## src/rtl/gpio_in_debounce_irq.sv

```systemverilog
// GPIO input conditioning: 2-FF sync, tick-sampled debounce, edge detect, W1C pending, level irq.
// Latency: pin_state 2 clk + DB_COUNT ticks; pending +1 clk; irq +1 clk. No backpressure; inputs always accepted.
module gpio_in_debounce_irq #(
    parameter int WIDTH    = 8,
    parameter int TICK_DIV = 50000,
    parameter int DB_COUNT = 4
) (
    input  logic             i_clk,
    input  logic             i_rst,
    input  logic [WIDTH-1:0] i_pin_in,
    input  logic [WIDTH-1:0] i_rise_en,
    input  logic [WIDTH-1:0] i_fall_en,
    input  logic [WIDTH-1:0] i_irq_en,
    input  logic [WIDTH-1:0] i_pend_clr,
    output logic [WIDTH-1:0] o_pin_state,
    output logic [WIDTH-1:0] o_pending,
    output logic             o_irq,
    output logic             o_sample_tick
);

    localparam int PW = (TICK_DIV > 1) ? $clog2(TICK_DIV) : 1;
    localparam int CW = $clog2(DB_COUNT + 1);
    localparam logic [PW-1:0] DIV_LAST = PW'(TICK_DIV - 1);
    localparam logic [CW-1:0] CNT_LAST = CW'(DB_COUNT - 1);

    logic [WIDTH-1:0] r_sync1;
    logic [WIDTH-1:0] r_sync2;
    logic [WIDTH-1:0] r_pin_state;
    logic [WIDTH-1:0] r_prev;
    logic [WIDTH-1:0] r_pending;
    logic             r_irq;
    logic [PW-1:0]    r_div;
    logic [CW-1:0]    r_cnt [WIDTH];

    logic             w_tick;
    logic [WIDTH-1:0] w_rise;
    logic [WIDTH-1:0] w_fall;

    assign w_tick = (r_div == DIV_LAST);
    assign w_rise = r_pin_state & ~r_prev;
    assign w_fall = ~r_pin_state & r_prev;

    always_ff @(posedge i_clk) begin
        if (i_rst) begin
            r_sync1 <= '0;
            r_sync2 <= '0;
        end else begin
            r_sync1 <= i_pin_in;
            r_sync2 <= r_sync1;
        end
    end

    always_ff @(posedge i_clk) begin
        if (i_rst) begin
            r_div <= '0;
        end else if (w_tick) begin
            r_div <= '0;
        end else begin
            r_div <= r_div + 1'b1;
        end
    end

    // A matching sample restarts the run, so glitches shorter than DB_COUNT ticks never reach pin_state.
    always_ff @(posedge i_clk) begin
        if (i_rst) begin
            r_pin_state <= '0;
            for (int i = 0; i < WIDTH; i++) begin
                r_cnt[i] <= '0;
            end
        end else if (w_tick) begin
            for (int i = 0; i < WIDTH; i++) begin
                if (r_sync2[i] == r_pin_state[i]) begin
                    r_cnt[i] <= '0;
                end else if (r_cnt[i] == CNT_LAST) begin
                    r_pin_state[i] <= r_sync2[i];
                    r_cnt[i]       <= '0;
                end else begin
                    r_cnt[i] <= r_cnt[i] + 1'b1;
                end
            end
        end
    end

    // Set terms are OR'd after the clear so a same-cycle edge is never lost.
    always_ff @(posedge i_clk) begin
        if (i_rst) begin
            r_prev    <= '0;
            r_pending <= '0;
            r_irq     <= 1'b0;
        end else begin
            r_prev    <= r_pin_state;
            r_pending <= (r_pending & ~i_pend_clr) | (w_rise & i_rise_en) | (w_fall & i_fall_en);
            r_irq     <= |(r_pending & i_irq_en);
        end
    end

    assign o_pin_state   = r_pin_state;
    assign o_pending     = r_pending;
    assign o_irq         = r_irq;
    assign o_sample_tick = w_tick;

endmodule

```

## config.mk

```make
export PLATFORM = asap7
export DESIGN_NAME = gpio_in_debounce_irq
export DESIGN_NICKNAME = d
export VERILOG_FILES = /design/src/rtl/gpio_in_debounce_irq.sv
export SDC_FILE = /design/constraint.sdc
export NUM_CORES = 1
export LEC_CHECK = 0
export BUFFER_PORTS_ARGS = -buffer_cell BUFx2_ASAP7_75t_R
export CAP_MARGIN = 20
export CORE_UTILIZATION = 35
export CORNER = BC
export CTS_BUF_LIST = BUFx4_ASAP7_75t_R BUFx8_ASAP7_75t_R
export CTS_CLUSTER_SIZE = 16
export DETAILED_ROUTE_END_ITERATION = 8
export HOLD_SLACK_MARGIN = 5.0
export PLACE_DENSITY = 0.58
export REMOVE_ABC_BUFFERS = 1
export SLEW_MARGIN = 20
export SYNTH_ARGS = -nofsm -noshare
export SYNTH_HDL_FRONTEND = slang
export SYNTH_SLANG_ARGS = --single-unit
```

## constraint.sdc

```tcl
# times in ps, capacitances in fF
create_clock -name i_clk -period 330 [get_ports i_clk]
set_input_delay 82.5 -clock i_clk [delete_from_list [all_inputs] [get_ports i_clk]]
set_output_delay 82.5 -clock i_clk [all_outputs]
set_load 5 [all_outputs]
```

; Yosys cells after proc, flatten, opt, wreduce, memory -nomap -nowiden
; Memory sizes are Yosys's and may differ from the RTL's.
; Cells that the tools add are included.
[word_totals]
ff_bits = 57
mem_bits_rw = 24
inputBits = 42
output_inout_bits = 18
word_cells = 232
n_memories = 1
[op_classes]
add_sub_neg = 9
n_eq_ne = 17
n_mux = 138
n_bitwise = 43
n_reduce_logical = 10
[mem_list]
columns = memory, words, width, read_ports, rd_clocked_by_memory_dff, write_ports, line
row1 = r_cnt, 8, 3, 8, 0, 8, 33  ; logic [CW-1:0] r_cnt [WIDTH];
[op_table]
columns = operator, count
row1 = 1-bit 2-to-1 mux, 114
row2 = 3-bit 2-to-1 mux, 24
row3 = 8-bit bitwise AND, 6
row4 = "3-bit by 1-bit adder with 3-bit output, second input constant", 8
row5 = "3-bit by 2-bit equality test with 1-bit output, second input constant", 8
row6 = 8-bit NOT, 3
row7 = 1-bit bitwise OR, 24
row8 = 3-bit AND reduction, 8
row9 = "16-bit by 1-bit adder with 16-bit output, second input constant", 1
row10 = "16-bit equality test, second input constant", 1
row11 = 8-bit bitwise OR, 2
row12 = 1-bit equality test, 8
row13 = 1-bit NOT, 8
row14 = 8-bit OR reduction, 1
row15 = 2-bit OR reduction, 1

; Logic depth before layout (Yosys ltp)
; Gate-level depths: netlist (run 1).
[depth]
depth_word = 8
depth_mapped = 7
mapped_depth_nobuf = 6

; Least setup slack after synthesis (run 1)
; Ideal clock, no wire load.
[synth_timing]
kind = register to output
startpoint = register r_div[7]
endpoint = output o_sample_tick
arrival_ps = 144.0
required_time_ps = 247.5
setup_slack_ps = 103.5
path_stages_with_launch = 6
n_path_buf = 1
path_cell_list = DFFHQNx1 -> BUFx3 -> NAND2x1 -> OR5x1 -> OR3x1 -> INVx1
[synth_via]
elab_chain_len = 1
[synth_lines]
columns = element, line
row1 = from (decl), 32  ; logic [PW-1:0] r_div;
row2 = from (signal assigned), 59  ; r_div <= r_div + 1'b1;
row3 = 16-bit equality test, 39  ; assign w_tick = (r_div == DIV_LAST);
row4 = to (decl), 18  ; output logic o_sample_tick
; Every way passes these cells.

; Worst setup path in the final report (run 1)
[layout_timing]
startpoint = register r_div[3]
endpoint = output o_sample_tick
; Same word-level chain as after synthesis.

==> impl_results.md, run 1 <==
* CTS HTree Levels at 3
* Die W at 13.9 um
* Clk Latency, worst-skew pair at 48 ps
* Setup crit end kind: output port
* Std cell rows at 43
* Crit. path cell count at 4
* Clock Tree Buf Depth at 2
* Post-CTS sizing at 0
* Yosys top cell area share at 47.5%
* Tot GR Track Use at 5.79%
* Post-CTS Hold Buffers at 0
* Max Transition Viols Final at 0
* Fraction of the mapped netlist area in compound gates at 13.8%
* Largest family of logic cells by synthesized area: simple AND/OR/NAND/NOR gates
* Crit path DAT at 212 ps
* Layout fillers at 702
* Worst Max-Slew Pin Slew at 82.4 ps
* M3 wire length at 410 um
* Clk_skew at 3.29 ps
* Finished Cell Area at 57.5 um2
* CP Class: reg2out
* Placed inst area at 55.9 um2
* Largest area contributor in the netlist: DFFHQNx1
* Pin count of the biggest net entering global routing at 22
* Final Util at 41.7%
* P_leak at 34.0 nW
* Crit share post-route at 89.3%
* Congestion Overflow GR at 0
* Xor/xnor share of the synthesized area at 3.90%
* RSZ-0062 raised after global routing: false
* Netlist cell types at 28
* First-pass GRT wire length at 1430 um
* Slowest CP cell: OR5x1
* Max cap viols at 0
* Gpl congestion at 0.550
* Area of the core at 138 um2
* Share of cells above drive strength 1 at 27.2%
* Final setup fails at 0
* Worst path max stage delay at 51 ps
* Seq/Total Area, Yosys at 47.5%
* Area contributors post-synth: DFFHQNx1, INVx1, AND3x1, NOR2x1, AO21x1
* Cell Area, Synth at 49.7 um2
* Crit path buf inv count at 2
* Port-buffer cells at 59
* Hold Vio Cnt, Final at 0
* Hold Crit Class: reg2reg
* # diodes at 0
* M2 wire length at 373 um
* Fin crit period at 295 ps
* Worst IR drop on VDD at 2940 uV
* Clock sink count at 81
* Gate Count Post-Synth at 387
* Worst Path Max Fanout at 6
* R2r setup slk at 94 ps
* Final antenna-violating net count at 0
* Crit-path cells: OR5x1 > OR3x1 > INVx1 > BUFx2
* Cts bufs inserted at 9
* Status: finished, final reports clean
* #FFs+latches synth at 81
* DR WL M4 at 55 um
* Vias in the first global route at 3286
* Setup TNS at 0 ps
* DRC viols at 0
* Adder-Cell Fraction of Synth Area at 0%
* Setup bufs post-CTS at 0
* Die H at 13.9 um
* Worst setup SP type: register
* Final WL at 876 um
* DP Wirelength at 651 um
* Routed vias at 3319
* Min Hold Slack at 30.4 ps
* Via-to-Cell Ratio at 6.16
* First DRT Iteration DRCs at 64
* Initial core utilization at 36.1%
* Delay-heaviest family, CP: simple AND/OR/NAND/NOR gates
* Clock slew at reported path FFs at 18 ps
* Die ar. at 194 um2
* Max_slew headroom at 74.3%
* FMAX at 3390 MHz
* Ports at 60
* CTS Root Cell: BUFx4
* Worst R2R Path Depth at 5
* Cell Pwr Density at 11000 nW/um2
* CP required at 248 ps
* WL per Instance at 1.63 um
* YS warnings at 1
* CTS tree: done
* 1st-pass router iterations at 4
* Area grow syn2layout at 15.5%
* Synthesized area per cell at 0.129 um2
* Simple-Gate Fraction of Synth Area at 25.7%
* Hold Path Depth at 1
* Layout Nets at 490
## sequential cells by signal (all words and copies together), names as in the netlist
name         flops
r_sync1          8
r_prev           8
o_irq            1
o_pin_state      8
r_cnt           24
o_pending        8
r_sync2          8
r_div           16
## cells in the mapped netlist
cell       n
BUFx3      3
XOR2x2     5
NAND2x1   12
OR3x1     13
AND5x1     9
OR4x1     15
DFFHQNx1  81
OA21x2    12
NOR3x1     1
NAND2x2    1
AND2x2    13
AO32x1    15
XNOR2x2    6
OR2x2      4
AO22x1     2
INVx1     80
BUFx2     10
AND4x1     8
AND3x1    28
AOI21x1    7
OA211x2    2
AND2x4     1
OR5x1      4
AO221x1    2
AO21x1    21
XNOR2x1    1
OAI21x1    4
NOR2x1    27
## final cells by class
cell class | instances | area, um2 | share of cell area (%)
clock buffer | 11 | 1.20 | 2.08
clock inverter | 5 | 0.365 | 0.634
inverter | 80 | 3.50 | 6.09
multi-input combinational | 213 | 21.6 | 37.6
sequential | 81 | 23.6 | 41.1
tap | 86 | 2.51 | 4.36
timing repair buffer | 63 | 4.65 | 8.09
## routing by layer
metal  share of wire (%)  GRT usage, %
M7                     0             0
M5                   4.2          2.42
M3                    47          11.2
M4                   6.3          2.01
M2                    43          12.7
M6                     0             0
## worst reg2reg max path: cells and delay by family, from the launching register on
kind | cells | stage delay (ps)
simple gates | 3 | 122
flops | 1 | 48
compound gates | 1 | 38
buf+inv | 1 | 27
## cells by family after synthesis
logic type | after synthesis
xor gates and xnor gates | 12
buffers and inverters | 93
AOI/OAI and AO/OA | 65
DFF | 81
and+or+nand+nor | 136
## path summary, 6_finish.rpt
path                                    end             startpoint
hold reg to reg       r_sync2[2]$_SDFF_PP0_  r_sync1[2]$_SDFF_PP0_
setup / recovery              o_sample_tick    r_div[3]$_SDFF_PP0_
hold / removal        r_sync2[2]$_SDFF_PP0_  r_sync1[2]$_SDFF_PP0_
setup reg to reg  r_cnt[1][0]$_SDFFCE_PN0P_    r_div[3]$_SDFF_PP0_
## stage by stage
stage / std cells / power, mW / setup WS (ps)
finish: 539 / 0.631 / 35.3
global placement: 523 / 0.423 / 89.0
floorplan: 374 / 0.407 / 56.2
global route: 539 / 0.648 / 26.9
CTS: 539 / 0.637 / 34.3
detailed placement: 523 / 0.423 / 88.4
## cell usage in the layout (no fill, tap or decap)
cell      netlist  final
DFFHQNx1       81     81
INVx1          80     80
BUFx2          10     59
AND3x1         28     28
NOR2x1         27     27
AO21x1         21     21
OR4x1          15     15
AO32x1         15     15
OR3x1          13     13
AND2x2         13     13
NAND2x1        12     12
OA21x2         12     12
BUFx4           0     10
AND5x1          9      9
AND4x1          8      8
AOI21x1         7      7
XNOR2x2         6      6
XOR2x2          5      5
OR5x1           4      4
OR2x2           4      4
OAI21x1         4      4
BUFx3           3      4
INVx2           0      3
AO22x1          2      2
AO221x1         2      2
OA211x2         2      2
XNOR2x1         1      1
AND2x4          1      1
NOR3x1          1      1
NAND2x2         1      1
INVx6           0      1
INVx3           0      1
BUFx8           0      1
## report_power, final
group / total (mW) / switching, mW / internal, mW
logic: 0.0333 / 0.0153 / 0.0180
registers: 0.376 / 0.00344 / 0.372
clock network: 0.222 / 0.129 / 0.0931
No activity file was read; power rests on OpenSTA's default activity.
==> run 2, diff against run 1 <==
--- a/config.mk
+++ b/config.mk
@@ -5,7 +5,7 @@
 export SDC_FILE = /design/constraint.sdc
 export NUM_CORES = 1
 export LEC_CHECK = 0
-export BUFFER_PORTS_ARGS = -buffer_cell BUFx2_ASAP7_75t_R
+export BUFFER_PORTS_ARGS = -buffer_cell BUFx4_ASAP7_75t_R
 export CAP_MARGIN = 20
 export CORE_UTILIZATION = 35
 export CORNER = BC
==> run 2 against run 1 <==
Register-to-register slack improved by 4 ps. Sequential cell count did not move. Sequential share of layout area fell by 1.2 points. Critical path depth rose by 1. Global-route usage rose by 0.097 points. Setup slack improved by 0.94 ps. Wire length rose by 2.4%. Total power rose by 1.8%. Core utilization rose by 1.3 points. Maximum frequency rose by 0.32%. Highest routed layer unchanged.
==> impl_results.md, run 2 (same netlist as run 1, synthesis figures left out) <==
* Status: finished, final reports clean
* Tot GR Track Use at 5.88% (+0.097 points)
* # diodes at 0 (unchanged)
* Setup crit end kind: output port
* Final worst slack at 36.2 ps (+0.936 ps)
* Initial core utilization at 36.1% (unchanged)
* Clk_skew at 2.56 ps (-0.733 ps)
* Fin crit period at 294 ps (-0.936 ps)
* R2r setup slk at 98 ps (+4 ps)
* Via-to-Cell Ratio at 6.25 (+1.6%)
* FMAX at 3400 MHz (+0.32%)
* Final antenna-violating net count at 0 (unchanged)
* Max Transition Viols Final at 0 (unchanged)
* Routed vias at 3371 (+1.6%)
* Die H at 13.9 um (unchanged)
* WL per Instance at 1.66 um (+2.4%)
* CTS Root Cell: BUFx4
* Largest regs: r_cnt: 24 flops, r_div: 16 flops
* Port-buffer cells at 59 (unchanged)
* Worst Max-Slew Pin Slew at 83.8 ps (+1.42 ps)
* RSZ-0062 raised after global routing: false
* P_leak at 36.0 nW (+6.1%)
* Gpl congestion at 0.545 (-0.89%)
* M3 wire length at 428 um (+4.4%)
* M2 wire length at 371 um (-0.54%)
* Non-Filler Instances at 539 (unchanged)
* Final Util at 42.9% (+1.3 points)
* Worst setup SP type: register
* Clock slew at reported path FFs at 17 ps (about the same)
* Total power draw at 0.642 mW (+1.8%)
* Area grow syn2layout at 19.1%
* Clk Latency, worst-skew pair at 47 ps (about the same)
* Min Hold Slack at 31.0 ps (+0.611 ps)
* CTS tree: done
* DR WL M4 at 53 um (-3.6%)
* Layout fillers at 693 (-1.3%)
* Worst IR drop on VDD at 3170 uV (+7.7%)
* Cell Pwr Density at 10800 nW/um2 (-1.2%)
* Hold Crit Class: reg2reg
* Worst slack at placement at 87.1 ps (-1.30 ps)
* Placed inst area at 57.6 um2 (+3.1%)
* Cts bufs inserted at 9 (unchanged)
* First DRT Iteration DRCs at 67 (+4.7%)
* CP Class: reg2out
* Number of flip-flops in the largest register at 24 (unchanged)
* 1st-pass router iterations at 4 (unchanged)
* Worst Path Max Fanout at 7 (+1)
* Layout Nets at 490 (unchanged)
* Pin count of the biggest net entering global routing at 27 (+23%)
* Post-CTS sizing at 0 (unchanged)
* Vias in the first global route at 3293 (+0.21%)
* Final WL at 897 um (+2.4%)
* Clock sink count at 81 (unchanged)
* Ports at 60 (unchanged)
* Final setup fails at 0 (unchanged)
* CP required at 248 ps (about the same)
* Congestion Overflow GR at 0 (unchanged)
* Top reg by flops: r_cnt
* Die W at 13.9 um (unchanged)
* Area of the core at 138 um2 (unchanged)
* Post-CTS Hold Buffers at 0 (unchanged)
* Hold Vio Cnt, Final at 0 (unchanged)
* Commonest cells after routing, fill and taps aside: DFFHQNx1, INVx1, BUFx4, AND3x1, NOR2x1
* Max_slew headroom at 73.8% (-0.44 points)
* Max cap viols at 0 (unchanged)
* Setup TNS at 0 ps (unchanged)
* Share of cells above drive strength 1 at 27.2% (unchanged)
* Clock Tree Buf Depth at 2 (unchanged)
* Finished Cell Area at 59.2 um2 (+3.0%)
* CTS HTree Levels at 3 (unchanged)
* DP Wirelength at 653 um (+0.21%)
* Crit path DAT at 211 ps (about the same)
* First-pass GRT wire length at 1460 um (+1.7%)
* Commonest non-fill, non-tap cell in the layout: DFFHQNx1
* Cell total after placement at 523 (unchanged)
* DRC viols at 0 (unchanged)
* Std cell rows at 43 (unchanged)
* Crit share post-route at 89.0% (-0.28 points)
* Die ar. at 194 um2 (unchanged)
* Setup bufs post-CTS at 0 (unchanged)
run 2: where the power goes:
group | switching [mW] | leakage (nW) | total [mW] | internal (mW)
Sequential | 0.00344 | 13.3 | 0.376 | 0.372
Clock | 0.123 | 1.18 | 0.226 | 0.103
Combinational | 0.0152 | 21.6 | 0.0398 | 0.0246
Total | 0.142 | 36.0 | 0.642 | 0.500
run 2: final timing paths:
| path | depth (start not counted) | to | start |
|---|---|---|---|
| max | 5 | o_sample_tick | r_div[7]$_SDFF_PP0_ |
| max reg2reg | 6 | r_cnt[1][0]$_SDFFCE_PN0P_ | r_div[7]$_SDFF_PP0_ |
| min | 1 | r_sync2[2]$_SDFF_PP0_ | r_sync1[2]$_SDFF_PP0_ |
| min reg2reg | 1 | r_sync2[2]$_SDFF_PP0_ | r_sync1[2]$_SDFF_PP0_ |
run 2: area by class of cell:
class / instances / area (um2) / share of cell area [%]
flip-flops and latches: 81 / 23.6 / 39.9
clock inverters: 3 / 0.190 / 0.320
clock buffers: 13 / 1.40 / 2.36
multi-input cells: 213 / 21.6 / 36.5
inverters: 80 / 3.50 / 5.91
well taps: 86 / 2.51 / 4.24
repair buffers: 63 / 6.37 / 10.8
run 2: critical path: stages, from the launching register on:
cell and delay (ps):
DFFHQNx1 56, NAND2x1 11, OR5x1 37, OR3x1 24
INVx1 11, BUFx4 23
run 2: layer usage:
layer,GRT usage (%),up-vias,share of wire [%]
M1,-,1422,-
M2,12.5,1754,41
M3,11.6,152,48
M4,1.66,43,5.9
M5,3.02,0,4.8
M6,0,0,0
M7,0,-,0
==> run 3, diff against run 2 <==
==> constraint.sdc (replaced) <==
# times in ps, capacitances in fF
create_clock -name i_clk -period 280 [get_ports i_clk]
set_input_delay 70 -clock i_clk [delete_from_list [all_inputs] [get_ports i_clk]]
set_output_delay 70 -clock i_clk [all_outputs]
set_load 5 [all_outputs]
==> run 3 against run 2 <==
Critical path type unchanged. Total power up 18%. Core utilization up 0.49 points. Critical path depth unchanged. Register-to-register slack worse by 43 ps. Critical endpoint unchanged. Hold slack worse by 0.42 ps. Sequential share of layout area down 0.35 points. Largest power group unchanged.
==> impl_results.md, run 3 (same netlist as run 1, synthesis figures left out) <==
* Initial core utilization at 36.1% (unchanged)
* Clock Tree Buf Depth at 2 (unchanged)
* Top reg by flops: r_cnt
* Crit-path cells: NAND2x1 > OR5x1 > OR3x1 > INVx2 > BUFx4
* DP Wirelength at 656 um (+0.52%)
* Delay-heaviest family, CP: simple AND/OR/NAND/NOR gates
* CP Class: reg2out
* Commonest non-fill, non-tap cell in the layout: INVx1
* Worst Path Max Fanout at 4 (-3)
* CTS tree: done
* Die ar. at 194 um2 (unchanged)
* Hold Vio Cnt, Final at 0 (unchanged)
* Die W at 13.9 um (unchanged)
* Share of cells above drive strength 1 at 29.6% (+2.4 points)
* RSZ-0062 raised after global routing: false
* Clock slew at reported path FFs at 18 ps (about the same)
* Clk Latency, worst-skew pair at 48 ps (about the same)
* Std cell rows at 43 (unchanged)
* Worst slack at placement at 46.1 ps (-41.1 ps)
* Largest regs: r_cnt: 24 flops, r_div: 16 flops
* Die H at 13.9 um (unchanged)
* R2r setup slk at 55 ps (-43 ps)
* Setup crit end kind: output port
* CTS Root Cell: BUFx4
* Congestion Overflow GR at 0 (unchanged)
* Clock sink count at 81 (unchanged)
* Max cap viols at 0 (unchanged)
* Number of flip-flops in the largest register at 24 (unchanged)
* Cts bufs inserted at 9 (unchanged)
* First-pass GRT wire length at 1470 um (+0.48%)
* CP required at 210 ps (-38 ps)
* First DRT Iteration DRCs at 87 (+30%)
* Hold Crit Class: reg2reg
* Final antenna-violating net count at 0 (unchanged)
* Fin crit period at 271 ps
* Crit path DAT at 201 ps (-10 ps)
* Status: finished, final reports clean
* Gpl congestion at 0.553 (+1.5%)
* Ports at 60 (unchanged)
* Max_slew headroom at 72.6% (-1.2 points)
* Worst IR drop on VDD at 4030 uV (+27%)
* Worst setup SP type: register
* Layout Nets at 497 (+1.4%)
* Area grow syn2layout at 20.4%
* Commonest cells after routing, fill and taps aside: INVx1, DFFHQNx1, BUFx4, AND3x1, NOR2x1
* Routed vias at 3415 (+1.3%)
* Worst path max stage delay at 49 ps (-8 ps)
* Final worst slack at 9.02 ps (-27.2 ps)
* WL per Instance at 1.65 um (-0.62%)
* Clk_skew at 2.76 ps (+0.199 ps)
* Slowest CP cell: DFFHQNx1
* Max Transition Viols Final at 0 (unchanged)
* CTS HTree Levels at 3 (unchanged)
* Pin count of the biggest net entering global routing at 25 (-7.4%)
* P_leak at 37.2 nW (+3.3%)
* Crit share post-route at 96.8%
* Post-CTS Hold Buffers at 0 (unchanged)
* Final WL at 903 um (+0.67%)
* DRC viols at 0 (unchanged)
* # diodes at 0 (unchanged)
* 1st-pass router iterations at 3 (-1)
* FMAX at 3690 MHz
* Port-buffer cells at 59 (unchanged)
* Area of the core at 138 um2 (unchanged)
* Cell Pwr Density at 12600 nW/um2 (+16%)
* Final setup fails at 0 (unchanged)
* Worst Max-Slew Pin Slew at 87.8 ps (+3.99 ps)
* Via-to-Cell Ratio at 6.25 (about the same)
* Crit path buf inv count at 2 (unchanged)
* Tot GR Track Use at 5.98% (+0.098 points)
* Vias in the first global route at 3236 (-1.7%)
* Setup TNS at 0 ps (unchanged)
run 3: timing repair:
item / CTS / global route
endpoints found under the setup margin: 1 / 1
resized for setup: 3 / 3
setup buffers: 3 / 4
gates cloned: 0 / 0
run 3: path summary, 6_finish.rpt:
kind / cells after the start / to / from
worst min register to register: 1 / r_sync2[2]$_SDFF_PP0_ / r_sync1[2]$_SDFF_PP0_
worst max register to register: 6 / r_cnt[1][0]$_SDFFCE_PN0P_ / r_div[10]$_SDFF_PP0_
worst max-delay path: 5 / o_sample_tick / r_div[10]$_SDFF_PP0_
worst min-delay path: 1 / r_sync2[2]$_SDFF_PP0_ / r_sync1[2]$_SDFF_PP0_
run 3: layout make-up:
cell class,instances,area [um2]
clock buffer,11,1.20
timing repair buffer,70,6.98
fill,701,78.0
clock inverter,5,0.365
tap,86,2.51
sequential,81,23.7
inverter,80,3.51
multi-input combinational,213,21.6
run 3: layer usage:
| layer | up-vias | GRT usage (%) | wire length [um] |
|---|---|---|---|
| M7 | - | 0 | 0 |
| M6 | 0 | 0 | 0 |
| M5 | 0 | 2.87 | 45 |
| M4 | 43 | 2.28 | 55 |
| M3 | 131 | 11.0 | 408 |
| M2 | 1805 | 13.4 | 394 |
| M1 | 1436 | - | - |
run 3: worst register-to-register path, stage by stage, from the launching register on:
cell	delay, ps
DFFHQNx1	49
NAND2x1	11
OR5x1	36
OR3x1	26
BUFx3	27
AND2x2	41
AO32x1	34
run 3: power breakdown:
part           switching [mW]  internal (mW)  total (mW)
clock                   0.154          0.110       0.264
combinational          0.0194         0.0306      0.0500
sequential            0.00323          0.438       0.442
run 3: metrics by stage:
| step | hold WS [ps] | cell area [um2] | instances | utilization (%) | power, mW |
|---|---|---|---|---|---|
| after floorplan | 29.8 | 48.7 | 374 | - | 0.479 |
| after global placement | 30.7 | 57.6 | 523 | 41.8 | 0.506 |
| after detailed placement | 31.0 | 57.6 | 523 | 41.8 | 0.506 |
| after CTS | 30.9 | 59.5 | 542 | 43.1 | 0.760 |
| after global routing | 31.7 | 59.9 | 546 | 43.4 | 0.777 |
| final | 30.6 | 59.9 | 546 | 43.4 | 0.756 |
